[src/rtl/range_zone_monitor_pkg.sv]
// rtl/range_zone_monitor_pkg.sv - shared types and default constants for the range zone monitor.
package range_zone_monitor_pkg;

  localparam int unsigned DEF_CYC_PER_CM = 2900;
  localparam int unsigned DEF_MAX_CM     = 400;
  localparam int unsigned COUNT_W        = 23;
  localparam int unsigned CM_W           = 9;
  localparam int unsigned SUM_W          = 11;

  typedef enum logic [1:0] {
    ZONE_CLEAR = 2'd0,
    ZONE_WARN  = 2'd1,
    ZONE_NEAR  = 2'd2
  } zone_e;

  typedef enum logic [1:0] {
    ST_IDLE,
    ST_DIVIDE,
    ST_FILTER,
    ST_CLASSIFY
  } state_e;

endpackage

[src/rtl/range_zone_monitor_divider.sv]
// rtl/range_zone_monitor_divider.sv - serial restoring divider by a constant, one quotient bit per cycle.
module range_divider
  import range_zone_monitor_pkg::*;
#(
  parameter int unsigned DIVISOR = DEF_CYC_PER_CM
) (
  input  logic               clk,
  input  logic               rst,
  input  logic               start_i,
  input  logic [COUNT_W-1:0] dividend_i,
  output logic               done_o,
  output logic [COUNT_W-1:0] quotient_o
);

  localparam int unsigned   RW    = COUNT_W + 1;
  localparam logic [RW-1:0] DIV_L = RW'(DIVISOR);
  localparam logic [4:0]    LAST  = 5'(COUNT_W - 1);

  logic [COUNT_W-1:0] rem_q, rem_d;
  logic [COUNT_W-1:0] quo_q, quo_d;
  logic [4:0]         cnt_q, cnt_d;
  logic               busy_q, busy_d;
  logic [RW-1:0]      trial;
  logic               ge;

  // quo_q starts as the dividend and is shifted out MSB-first while quotient bits shift in
  always_comb begin
    rem_d  = rem_q;
    quo_d  = quo_q;
    cnt_d  = cnt_q;
    busy_d = busy_q;
    trial  = {rem_q, quo_q[COUNT_W-1]};
    ge     = (trial >= DIV_L);
    if (start_i) begin
      rem_d  = '0;
      quo_d  = dividend_i;
      cnt_d  = '0;
      busy_d = 1'b1;
    end else if (busy_q) begin
      rem_d = COUNT_W'(ge ? trial - DIV_L : trial);
      quo_d = {quo_q[COUNT_W-2:0], ge};
      cnt_d = cnt_q + 5'd1;
      if (cnt_q == LAST) busy_d = 1'b0;
    end
  end

  always_ff @(posedge clk or posedge rst) begin
    if (rst) begin
      rem_q  <= '0;
      quo_q  <= '0;
      cnt_q  <= '0;
      busy_q <= 1'b0;
    end else begin
      rem_q  <= rem_d;
      quo_q  <= quo_d;
      cnt_q  <= cnt_d;
      busy_q <= busy_d;
    end
  end

  assign done_o     = busy_q && (cnt_q == LAST);
  assign quotient_o = quo_q;

endmodule

[src/rtl/range_zone_monitor.sv]
// rtl/range_zone_monitor.sv - echo count to cm, 4-tap average, zone hysteresis, buzzer and stop.
module range_zone_monitor
  import range_zone_monitor_pkg::*;
#(
  parameter int unsigned CYC_PER_CM = DEF_CYC_PER_CM,
  parameter int unsigned MAX_CM     = DEF_MAX_CM,
  parameter int unsigned NEAR_CM    = 20,
  parameter int unsigned WARN_CM    = 60,
  parameter int unsigned HYST_CM    = 5,
  parameter int unsigned BEEP_HALF  = 6_250_000
) (
  input  logic               clk,
  input  logic               rst,
  input  logic [COUNT_W-1:0] dist_count,
  input  logic               dist_valid,
  output logic [CM_W-1:0]    dist_cm,
  output logic               cm_valid,
  output logic [1:0]         zone,
  output logic               stop,
  output logic               buzz,
  output logic               no_echo,
  output logic               overrun
);

  localparam int unsigned     BW      = (BEEP_HALF > 1) ? $clog2(BEEP_HALF) : 1;
  localparam logic [BW-1:0]   BEEP_LAST = BW'(BEEP_HALF - 1);
  localparam logic [CM_W-1:0] MAX_L   = CM_W'(MAX_CM);
  localparam logic [CM_W-1:0] NEAR_L  = CM_W'(NEAR_CM);
  localparam logic [CM_W-1:0] WARN_L  = CM_W'(WARN_CM);
  localparam logic [CM_W-1:0] NEAR_X  = CM_W'(NEAR_CM + HYST_CM);
  localparam logic [CM_W-1:0] WARN_X  = CM_W'(WARN_CM + HYST_CM);

  state_e                 state_q, state_d;
  logic [3:0][CM_W-1:0]   taps_q, taps_d;
  logic                   taps_full_q, taps_full_d;
  logic [CM_W-1:0]        dist_cm_q, dist_cm_d;
  zone_e                  zone_q, zone_d;
  logic                   cm_valid_q, cm_valid_d;
  logic                   buzz_q, buzz_d;
  logic [BW-1:0]          beep_cnt_q, beep_cnt_d;
  logic                   no_echo_q, no_echo_d;
  logic                   overrun_q, overrun_d;

  logic                   accept;
  logic                   div_done;
  logic [COUNT_W-1:0]     quotient;
  logic [CM_W-1:0]        sample;
  logic [SUM_W-1:0]       sum;
  logic [CM_W-1:0]        avg;
  zone_e                  zone_next;

  assign accept = (state_q == ST_IDLE) && dist_valid;

  range_divider #(
    .DIVISOR(CYC_PER_CM)
  ) u_div (
    .clk       (clk),
    .rst       (rst),
    .start_i   (accept),
    .dividend_i(dist_count),
    .done_o    (div_done),
    .quotient_o(quotient)
  );

  // A zero count means no echo came back, which reads as "nothing in range"
  assign sample = (no_echo_q || quotient >= COUNT_W'(MAX_CM)) ? MAX_L : quotient[CM_W-1:0];
  assign sum    = SUM_W'(taps_q[0]) + SUM_W'(taps_q[1]) + SUM_W'(taps_q[2]) + SUM_W'(taps_q[3]);
  assign avg    = CM_W'(sum >> 2);

  always_comb begin
    zone_next = zone_q;
    case (zone_q)
      ZONE_CLEAR: begin
        if (avg < NEAR_L)      zone_next = ZONE_NEAR;
        else if (avg < WARN_L) zone_next = ZONE_WARN;
      end
      ZONE_WARN: begin
        if (avg < NEAR_L)       zone_next = ZONE_NEAR;
        else if (avg >= WARN_X) zone_next = ZONE_CLEAR;
      end
      ZONE_NEAR: begin
        if (avg >= WARN_X)      zone_next = ZONE_CLEAR;
        else if (avg >= NEAR_X) zone_next = ZONE_WARN;
      end
      default: zone_next = ZONE_CLEAR;
    endcase
  end

  always_comb begin
    state_d = state_q;
    case (state_q)
      ST_IDLE:     if (dist_valid) state_d = ST_DIVIDE;
      ST_DIVIDE:   if (div_done) state_d = ST_FILTER;
      ST_FILTER:   state_d = ST_CLASSIFY;
      ST_CLASSIFY: state_d = ST_IDLE;
      default:     state_d = ST_IDLE;
    endcase
  end

  always_comb begin
    taps_d      = taps_q;
    taps_full_d = taps_full_q;
    dist_cm_d   = dist_cm_q;
    zone_d      = zone_q;
    cm_valid_d  = 1'b0;
    buzz_d      = buzz_q;
    beep_cnt_d  = beep_cnt_q;
    no_echo_d   = no_echo_q;
    overrun_d   = overrun_q;

    if (accept) no_echo_d = (dist_count == '0);
    if (dist_valid && state_q != ST_IDLE) overrun_d = 1'b1;

    if (zone_q == ZONE_WARN) begin
      if (beep_cnt_q == BEEP_LAST) begin
        beep_cnt_d = '0;
        buzz_d     = ~buzz_q;
      end else begin
        beep_cnt_d = beep_cnt_q + BW'(1);
      end
    end

    if (state_q == ST_FILTER) begin
      taps_full_d = 1'b1;
      if (!taps_full_q) taps_d = {4{sample}};
      else              taps_d = {taps_q[2:0], sample};
    end

    // Zone update overrides the free-running beep step; WARN entry restarts the cadence high
    if (state_q == ST_CLASSIFY) begin
      dist_cm_d  = avg;
      cm_valid_d = 1'b1;
      zone_d     = zone_next;
      case (zone_next)
        ZONE_NEAR: buzz_d = 1'b1;
        ZONE_WARN: begin
          if (zone_q != ZONE_WARN) begin
            buzz_d     = 1'b1;
            beep_cnt_d = '0;
          end
        end
        default: begin
          buzz_d     = 1'b0;
          beep_cnt_d = '0;
        end
      endcase
    end
  end

  always_ff @(posedge clk or posedge rst) begin
    if (rst) begin
      state_q     <= ST_IDLE;
      taps_q      <= '0;
      taps_full_q <= 1'b0;
      dist_cm_q   <= MAX_L;
      zone_q      <= ZONE_CLEAR;
      cm_valid_q  <= 1'b0;
      buzz_q      <= 1'b0;
      beep_cnt_q  <= '0;
      no_echo_q   <= 1'b0;
      overrun_q   <= 1'b0;
    end else begin
      state_q     <= state_d;
      taps_q      <= taps_d;
      taps_full_q <= taps_full_d;
      dist_cm_q   <= dist_cm_d;
      zone_q      <= zone_d;
      cm_valid_q  <= cm_valid_d;
      buzz_q      <= buzz_d;
      beep_cnt_q  <= beep_cnt_d;
      no_echo_q   <= no_echo_d;
      overrun_q   <= overrun_d;
    end
  end

  assign dist_cm  = dist_cm_q;
  assign cm_valid = cm_valid_q;
  assign zone     = zone_q;
  assign stop     = (zone_q == ZONE_NEAR);
  assign buzz     = buzz_q;
  assign no_echo  = no_echo_q;
  assign overrun  = overrun_q;

endmodule

[config.mk]
export PLATFORM = asap7
export DESIGN_NAME = range_zone_monitor
export DESIGN_NICKNAME = d
export VERILOG_FILES = /design/src/rtl/range_zone_monitor_pkg.sv /design/src/rtl/range_zone_monitor_divider.sv /design/src/rtl/range_zone_monitor.sv
export SDC_FILE = /design/constraint.sdc
export NUM_CORES = 1
export LEC_CHECK = 0
export ABC_CLOCK_PERIOD_IN_PS = 980
export BUFFER_PORTS_ARGS = -buffer_cell BUFx2_ASAP7_75t_R
export CAP_MARGIN = 40
export CORE_MARGIN = 1
export CORE_UTILIZATION = 50
export CORNER = BC
export CTS_CLUSTER_SIZE = 40
export DETAILED_ROUTE_END_ITERATION = 10
export PLACE_DENSITY_LB_ADDON = 0.2
export SETUP_SLACK_MARGIN = 2.0
export SLEW_MARGIN = 20
export SYNTH_ARGS = -nofsm -noshare
export SYNTH_HDL_FRONTEND = slang
export SYNTH_SLANG_ARGS = --single-unit
[constraint.sdc]
# times in ps, capacitances in fF
create_clock -name clk -period 980 [get_ports clk]
set_input_delay 147 -clock clk [delete_from_list [all_inputs] [get_ports clk]]
set_output_delay 147 -clock clk [all_outputs]
set_load 3 [all_outputs]
**Word-level counts from Yosys, hierarchy flattened**

Index checks and enable logic that the tools add are counted.
W data, S select, Z words.

- Bitwise operators: 1
- Eq/ne operators: 12
- Add/subtract/negate cells: 6
- Reduce and logical (&&, ||, !) cells: 10
- Magnitude comparators: 6
- Muxes and demuxes: 33

Operators with widths:

| operator | number |
|---|---|
| $mux W23 | 9 |
| $pmux W23 S2 | 1 |
| $mux W36 | 1 |
| $ge A24 B12 Y1 const B | 1 |
| $add A23 B1 Y23 const B | 1 |
| $eq A23 B23 Y1 const B | 1 |
| $ge A23 B9 Y1 const B | 1 |
| $logic_not A23 Y1 | 1 |
| $sub A23 B12 Y23 const B | 1 |
| $mux W2 | 8 |
| $add A10 B9 Y11 | 1 |
| $add A11 B9 Y11 | 1 |
| $add A9 B9 Y10 | 1 |
| $mux W5 | 2 |
| $ge A9 B5 Y1 const B | 1 |
| $ge A9 B7 Y1 const B | 1 |
| $lt A9 B5 Y1 const B | 1 |
| $lt A9 B6 Y1 const B | 1 |
| $mux W9 | 1 |
| $eq A2 B2 Y1 const B | 4 |
| $mux W1 | 8 |
| $pmux W2 S4 | 1 |
| $eq A2 B1 Y1 const B | 3 |
| $pmux W2 S3 | 1 |
| other kinds (11) | 16 |

- Register bits after elaboration: 129
- Input port bits: 26
- Word-level logic and storage cells: 85
- Output and inout port bits: 16

**Longest topological paths before layout**

Gate-level depths: netlist of run 1.

- Depth after elaboration: 10
- Depth in mapped cells: 16
- Depth with buffers taken out: 15

**Hierarchy**

A second synthesis of run 1 with hierarchy kept.

- Cell total of the unflattened synthesis: 855
- Area, all modules: 119.264 µm²

By module, submodules not included:

| module | cells each | area an instance (µm²) | sequential area each (µm²) | instances |
|---|---|---|---|---|
| range_zone_monitor | 536 | 74.343 | 29.189 | 1 |
| range_divider | 319 | 44.921 | 19.712 | 1 |

**Worst setup path before layout of run 1**

OpenSTA, ideal clock, no wires.

- Kind: flip-flop to flip-flop
- From: reg taps_q[10] in the netlist's numbering
- To: reg beep_cnt_q[19]
- Cell stages (with the launch flop): 17
- Period minus slack after synthesis: 429.7 ps
- Data arrival time: 414.9 ps
- Library setup time: 14.8 ps
- Slack: 550.3 ps
- Buffers on the path: 1
- Required time: 965.2 ps
- Cells stage by stage: DFFASRHQNx1 INVx1 FAx1 INVx1 FAx1 OR3x1 FAx1 INVx1 MAJx2 MAJx2 XOR2x2 AND4x1 AO21x1 AND5x1 OA21x2 BUFx6f AND3x2

- Word-level cells in the longest chain between the ends: 10
- Elaborated cells on any way between the ends: 18
- Those cells by class: 3 x add/sub; 4 x order compare; 2 x eq/ne; 9 x mux

Ends and longest elaborated chain:

| element | RTL line | RTL |
|---|---|---|
| from (decl) | range_zone_monitor.sv:34 | `logic [3:0][CM_W-1:0] taps_q, taps_d;` |
| from (signal assigned) | range_zone_monitor.sv:164 | `taps_q <= taps_d;` |
| $add A9 B9 Y10 (*) | range_zone_monitor.sv:67 | `assign sum = SUM_W'(taps_q[0]) + SUM_W'(taps_q[1]) + SUM_W'(taps_q[2]) + SUM_W'(taps_q[3]);` |
| $add A10 B9 Y11 (*) | range_zone_monitor.sv:67 |  |
| $add A11 B9 Y11 (*) | range_zone_monitor.sv:67 |  |
| $ge A9 B5 Y1 (tied with other cells) | range_zone_monitor.sv:83 | `else if (avg >= NEAR_X) zone_next = ZONE_WARN;` |
| $mux W2 (on tied branches) | range_zone_monitor.sv:83, range_zone_monitor.sv:75, range_zone_monitor.sv:79 |  |
| $mux W2 (on tied branches) | range_zone_monitor.sv:82, range_zone_monitor.sv:74, range_zone_monitor.sv:78 |  |
| $pmux W2 S3 (*) | range_zone_monitor.sv:72 | `case (zone_q)` |
| $eq A2 B1 Y1 or $eq A2 B2 Y1 (tied branches) | range_zone_monitor.sv:134 | `case (zone_next)` |
| $pmux W23 S2 (*) | range_zone_monitor.sv:134 |  |
| $mux W23 (*) | range_zone_monitor.sv:130 | `if (state_q == ST_CLASSIFY) begin` |
| via beep_cnt_d[19] | range_zone_monitor.sv:40 | `logic [BW-1:0] beep_cnt_q, beep_cnt_d;` |
| to (signal assigned) | range_zone_monitor.sv:170 | `beep_cnt_q <= beep_cnt_d;` |
| to (decl) | range_zone_monitor.sv:40 |  |

The timed path passes the listed nets; every way through them passes the cells marked *.
A chain may end at the register's enable or synchronous reset.

**Worst setup path in the final report of run 1**

- From: reg taps_q[10] in the netlist's numbering
- To: reg beep_cnt_q[15]

The elaborated chain is that of the path after synthesis.

==> impl_metrics.toml, run 1 <==
[sta]
rsz0062_at_grt = "no"
drv_slew = 0
finalCriticalPeriod_ps = 452
hold_viol = 0
post-route-period-util = 0.462
maxSlewHeadroom = 0.457
fmax_mhz = 2210
setup_tns_ps = 0
finalSetupViolations = 0
finalClockSkew_ps = 6.01
worst_pin_slew_ps = 174
whs_ps = 39.8

[die]
initial_utilization = 0.504
die_w_um = 16.9
die_h_um = 16.9
die_area_um2 = 287
io_pins = 42
core.rowCount = 55
coreArea_um2 = 221

[placed_design]
numPortBuffers = 41
dp_hpwl_um = 1380
gp_congestion = 0.543

[detailed_routing]
route.detailed.drc = 0
num_vias = 7318
vias_per_cell = 6.97
detail_route.first_pass.iterations = 3
drt-total-wl_um = 1900
drtAntennaViolNets = 0
drtIter0Drc = 247
avgRoutedWirePerCell_um = 1.81

[hold_path]
min_path_type = "flip-flop to flip-flop"

[clock_tree]
postCtsSetupRepairBufs = 0
cts.path.max_buffers = 2
cts.sink_count = 129
numCtsBuffers = 17
cts_tree = "done"
htreeDepth = 4
ctsResizeCount = 0
clk_latency_ps = 64
cts.clk_slew.worst_paths_ps = 12
postCtsHoldBufs = 0
root_buffer = "BUFx4"

[yosys]
yosysTopAreaCellShare = 0.439
ys.flop_type = "DFFASRHQNx1"
yosys_warnings = 1
avgSynthCellArea_um2 = 0.146
yosys-top-cells-area = "DFFASRHQNx1, NAND2x1, AO21x1, INVx1, OA211x2"
syn_area_um2 = 111
yosysMostFrequentCell = "DFFASRHQNx1"
yosysSeqAreaShare = 0.439
syn-instance-count = 763
ys_ff_latch = 129
synth_top_cell_by_area = "DFFASRHQNx1"
ys_types = 42
synthArstFlopShare = 1.00
synth_common_cells = "DFFASRHQNx1, INVx1, NAND2x1"

[critical_path]
critPathArrivalTime_ps = 498
cp-end-kind = "flip-flop"
start_kind = "flip-flop"
crit_fanout = 11
worstPathRequired_ps = 1026
crit_type = "flip-flop to flip-flop"

[global_routing]
grt_max_degree = 46
grt.overflow.total = 0
grt_pass1_vias = 6898
grt_pass1_wl_um = 3200
grt_usage = 0.0847

[power]
pwr_density_cell_nw_per_um2 = 9190
power.leakage_nw = 68.9
irDropWorstVdd_v = 0.00240

[cells_and_area]
diodes = 0
n_fill_cell = 1222
nets = 971
drive_above_1_share = 0.286
syn_to_final_growth_pct = 14.8

[run]
maxCapViolations = 0

[status]
outcome = "completed"
report_power, final:
part | leakage [nW] | internal (W) | switching [W]
logic | 49.9 | 0.000309 | 0.000302
registers | 14.2 | 0.000273 | 0.0000753
clock network | 4.78 | 0.000125 | 0.0000920
total | 68.9 | 0.000707 | 0.000469
path summary, 6_finish.rpt:
path                                        start                               to  slack, ps  cells past startpoint
hold / removal              taps_q[7]$_DFFE_PP0P_            taps_q[7]$_DFFE_PP0P_         40                      1
min in group asynchronous                     rst          beep_cnt_q[9]$_DFF_PP0_         94                      2
setup reg to reg           taps_q[10]$_DFFE_PP0P_         beep_cnt_q[15]$_DFF_PP0_        528                     15
max in group asynchronous                     rst  u_div.quotient_o[9]$_DFFE_PP0P_        759                      5
hold reg to reg             taps_q[7]$_DFFE_PP0P_            taps_q[7]$_DFFE_PP0P_         40                      1
setup / recovery           taps_q[10]$_DFFE_PP0P_         beep_cnt_q[15]$_DFF_PP0_        528                     15
critical path, stage by stage (launching register included):
cell and delay (ps):
DFFASRHQNx1 45, INVx1 17, FAx1 30, INVx1 12
FAx1 52, OR3x1 29, FAx1 23, INVx1 12
MAJx2 22, MAJx2 28, XOR2x2 35, AND4x1 24
AO21x1 17, AND5x1 32, OR2x2 31, AND3x4 25
metrics by stage:
stage | cells | area (µm²) | setup slack (ps) | total power [W] | util
3_3_place_gp | 1012 | 121 | 537 | 0.000948 | 0.547
4_1_cts | 1050 | 128 | 528 | 0.00118 | 0.578
3_5_place_dp | 1018 | 122 | 533 | 0.000962 | 0.553
6_report | 1050 | 128 | 528 | 0.00118 | 0.578
5_1_grt | 1050 | 128 | 507 | 0.00122 | 0.578
2_1_floorplan | 891 | 117 | 495 | 0.000900 | -
cell type report:
type | count | area [µm²] | share of cell area
clock inverters | 12 | 1.56 | 0.0122
multi-input cells | 498 | 55.5 | 0.434
flip-flops and latches | 129 | 48.9 | 0.382
inverters | 104 | 4.59 | 0.0359
repair buffers | 48 | 4.45 | 0.0347
tie cells | 129 | 5.64 | 0.0441
clock buffers | 20 | 4.07 | 0.0318
well taps | 110 | 3.21 | 0.0251
sequential cells by signal, indices dropped and copies added (netlist names):
signal	cells
zone	2
cm_valid	1
u_div.rem_q	23
taps_full_q	1
state_q	2
u_div.quotient_o	23
taps_q	36
no_echo	1
dist_cm	9
beep_cnt_q	23
u_div.cnt_q	5
overrun	1
u_div.busy_q	1
buzz	1
cell usage in the layout (no fill, tap or decap), types with 24 or more instances in the layout:
master / synthesis / final
INVx1: 103 / 102
TIEHIx1: 1 / 129
OR3x1: 29 / 29
BUFx2: 27 / 41
AND2x2: 24 / 24
NAND2x1: 59 / 59
AO21x1: 56 / 56
OA21x2: 39 / 39
AND3x1: 27 / 27
OA211x2: 38 / 38
DFFASRHQNx1: 129 / 129
kinds of logic (layout without fill, tap and decap cells):
group	after synthesis	after routing	share of synthesized area
flip-flops	129	129	0.439
adder cells (fa/ha/maj)	23	23	0.0388
XOR/XNOR	34	34	0.0490
other	1	129	0.000392
AND/OR/NAND/NOR	238	238	0.206
AO/OA/AOI/OAI	203	203	0.204
buffers and inverters	135	184	0.0628
routing by layer:
layer,vias up,routed length [µm],share of wire,GRT usage
M6,0,0,0,0
M5,0,35,0.018,0.0205
M4,37,147,0.077,0.0209
M2,4182,735,0.39,0.199
M1,2794,-,-,-
M3,305,983,0.52,0.175
M7,-,0,0,0
Power figures use the tool's default switching activity.
==> run 2, diff against run 1 <==
--- a/config.mk
+++ b/config.mk
@@ -5,7 +5,7 @@
 export SDC_FILE = /design/constraint.sdc
 export NUM_CORES = 1
 export LEC_CHECK = 0
-export ABC_CLOCK_PERIOD_IN_PS = 980
+export ABC_CLOCK_PERIOD_IN_PS = 430
 export BUFFER_PORTS_ARGS = -buffer_cell BUFx2_ASAP7_75t_R
 export CAP_MARGIN = 40
 export CORE_MARGIN = 1
==> constraint.sdc (replaced) <==
# times in ps, capacitances in fF
create_clock -name clk -period 430 [get_ports clk]
set_input_delay 64.5 -clock clk [delete_from_list [all_inputs] [get_ports clk]]
set_output_delay 64.5 -clock clk [all_outputs]
set_load 3 [all_outputs]
==> run 2 against run 1 <==
Clock skew fell by 1.4 ps. Global-route usage fell by 0.12 points. Worst setup slack worse by 520 ps. Maximum frequency is 6.2% higher. Register-to-register slack worse by 520 ps. Routed wire length about the same. Critical endpoint is now beep_cnt_q[17]$_DFF_PP0_. Highest routed layer unchanged.
==> impl_metrics.toml, run 2 (synthesis gave the netlist of run 1 again) <==
[power]
power.leakage_nw = 70.8
p_total_w = 0.00272
pwr_density_cell_nw_per_um2 = 21100
irDropWorstVdd_v = 0.00697

[die]
die_area_um2 = 287
coreArea_um2 = 221
core.rowCount = 55
io_pins = 42
die_w_um = 16.9
die_h_um = 16.9
initial_utilization = 0.504

[detailed_routing]
detail_route.first_pass.iterations = 3
drtIter0Drc = 176
num_vias = 7479
drt-total-wl_um = 1900
avgRoutedWirePerCell_um = 1.78
route.detailed.drc = 0
drtAntennaViolNets = 0
vias_per_cell = 7.00

[sta]
drv_slew = 0
finalClockSkew_ps = 4.62
rsz0062_at_grt = "yes"
fmax_mhz = 2350
post-route-period-util = 0.991
worst_pin_slew_ps = 145
finalCriticalPeriod_ps = 426
maxSlewHeadroom = 0.546
hold_viol = 0
finalSetupViolations = 0

[clock_tree]
htreeDepth = 4
clk_latency_ps = 62
postCtsHoldBufs = 0
cts.path.max_buffers = 2
cts_tree = "done"
root_buffer = "BUFx4"
numCtsBuffers = 17
cts.sink_count = 129
cts.clk_slew.worst_paths_ps = 12

[cells_and_area]
nets = 989
largest_reg_flops = 36
top_register = "taps_q"
drive_above_1_share = 0.305
final_area_um2 = 129
syn_to_final_growth_pct = 15.8
diodes = 0
layout_common_cells = "DFFASRHQNx1, TIEHIx1, INVx1, NAND2x1, AO21x1"
stdcell_count = 1068

[run]
maxCapViolations = 0

[placed_design]
gp_congestion = 0.537
dp.cells = 1030
placed_area_um2 = 123
numPortBuffers = 41
dp_hpwl_um = 1370

[critical_path]
cp-end-kind = "flip-flop"
start_kind = "flip-flop"
critPathArrivalTime_ps = 472
worstPathRequired_ps = 476
crit_type = "flip-flop to flip-flop"
reg2reg_depth = 12
crit_fanout = 6

[global_routing]
m2_usage = 0.194
grt.overflow.total = 0
grt_pass1_wl_um = 3180
grt_pass1_vias = 6831
busiest_layer = "M2"
grt_use_m4 = 0.0235
use_m3 = 0.173
grt_max_degree = 35
grt_usage = 0.0836

[hold_path]
min_path_type = "primary input to async pin"

[status]
outcome = "completed"
==> run 2: cell types whose count changed in the layout (fill, tap and decap cells not counted), sizes merged <==
cell	change
BUF	+16
CKINVDC	-1
OA21	+1
INV	+2
==> run 2: cell type report <==
type / count / area (µm²)
fill: 1224 / 92.2
multi-input combinational: 499 / 56.0
sequential: 129 / 48.9
timing repair buffer: 65 / 5.67
tie: 129 / 5.64
inverter: 104 / 4.64
clock buffer: 19 / 3.62
tap: 110 / 3.21
clock inverter: 13 / 1.44
==> run 2: per-layer routing <==
metal,share of wire,wire length [µm]
M2,0.40,758
M3,0.52,982
M4,0.070,133
M5,0.015,28
M6,0,0
M7,0,0
==> run 2: where the power goes <==
part	switching, W	internal, W	total (W)
clock	0.000210	0.000254	0.000463
sequential	0.000178	0.000622	0.000800
combinational	0.000705	0.000753	0.00146
total	0.00109	0.00163	0.00272
==> run 2: repair_timing <==
item                       CTS  global route
setup endpoints to repair   23            25
pin swaps                    6            19
gates cloned                 0             1
setup buffers                4             1
gates resized for setup      2             3
==> run 2: worst max-delay path: stages (launching register included) <==
cell	delay [ps]
DFFASRHQNx1	47
INVx1	16
FAx1	31
INVx1	13
FAx1	74
OA211x2	51
OA31x2	20
OR3x1	24
XOR2x2	29
AND4x1	24
AO221x2	31
OA21x2	26
AND3x2	22
==> run 2: path summary, 6_finish.rpt <==
check / startpoint / to / slack, ps
min in group clk: dist_count[14] / u_div.quotient_o[14]$_DFFE_PP0P_ / 15
max in group asynchronous: rst / dist_cm[7]$_DFFE_PP1P_ / 325
setup reg to reg: taps_q[24]$_DFFE_PP0P_ / beep_cnt_q[17]$_DFF_PP0_ / 4
hold reg to reg: no_echo$_DFFE_PP0P_ / no_echo$_DFFE_PP0P_ / 41
hold / removal: rst / u_div.rem_q[7]$_DFFE_PP0P_ / 10
setup / recovery: taps_q[24]$_DFFE_PP0P_ / beep_cnt_q[17]$_DFF_PP0_ / 4
==> run 2: per-stage QoR <==
step                setup slack, ps  hold WS (ps)  TNS [ps]   util
floorplan                      3.07          38.1         0      -
global placement              -6.55          39.5     -72.6  0.554
detailed placement            -8.30          40.5     -97.7  0.556
CTS                           0.433          8.69         0  0.581
global route                  -15.7          7.56      -291  0.584
finish                         3.88          10.3         0  0.584
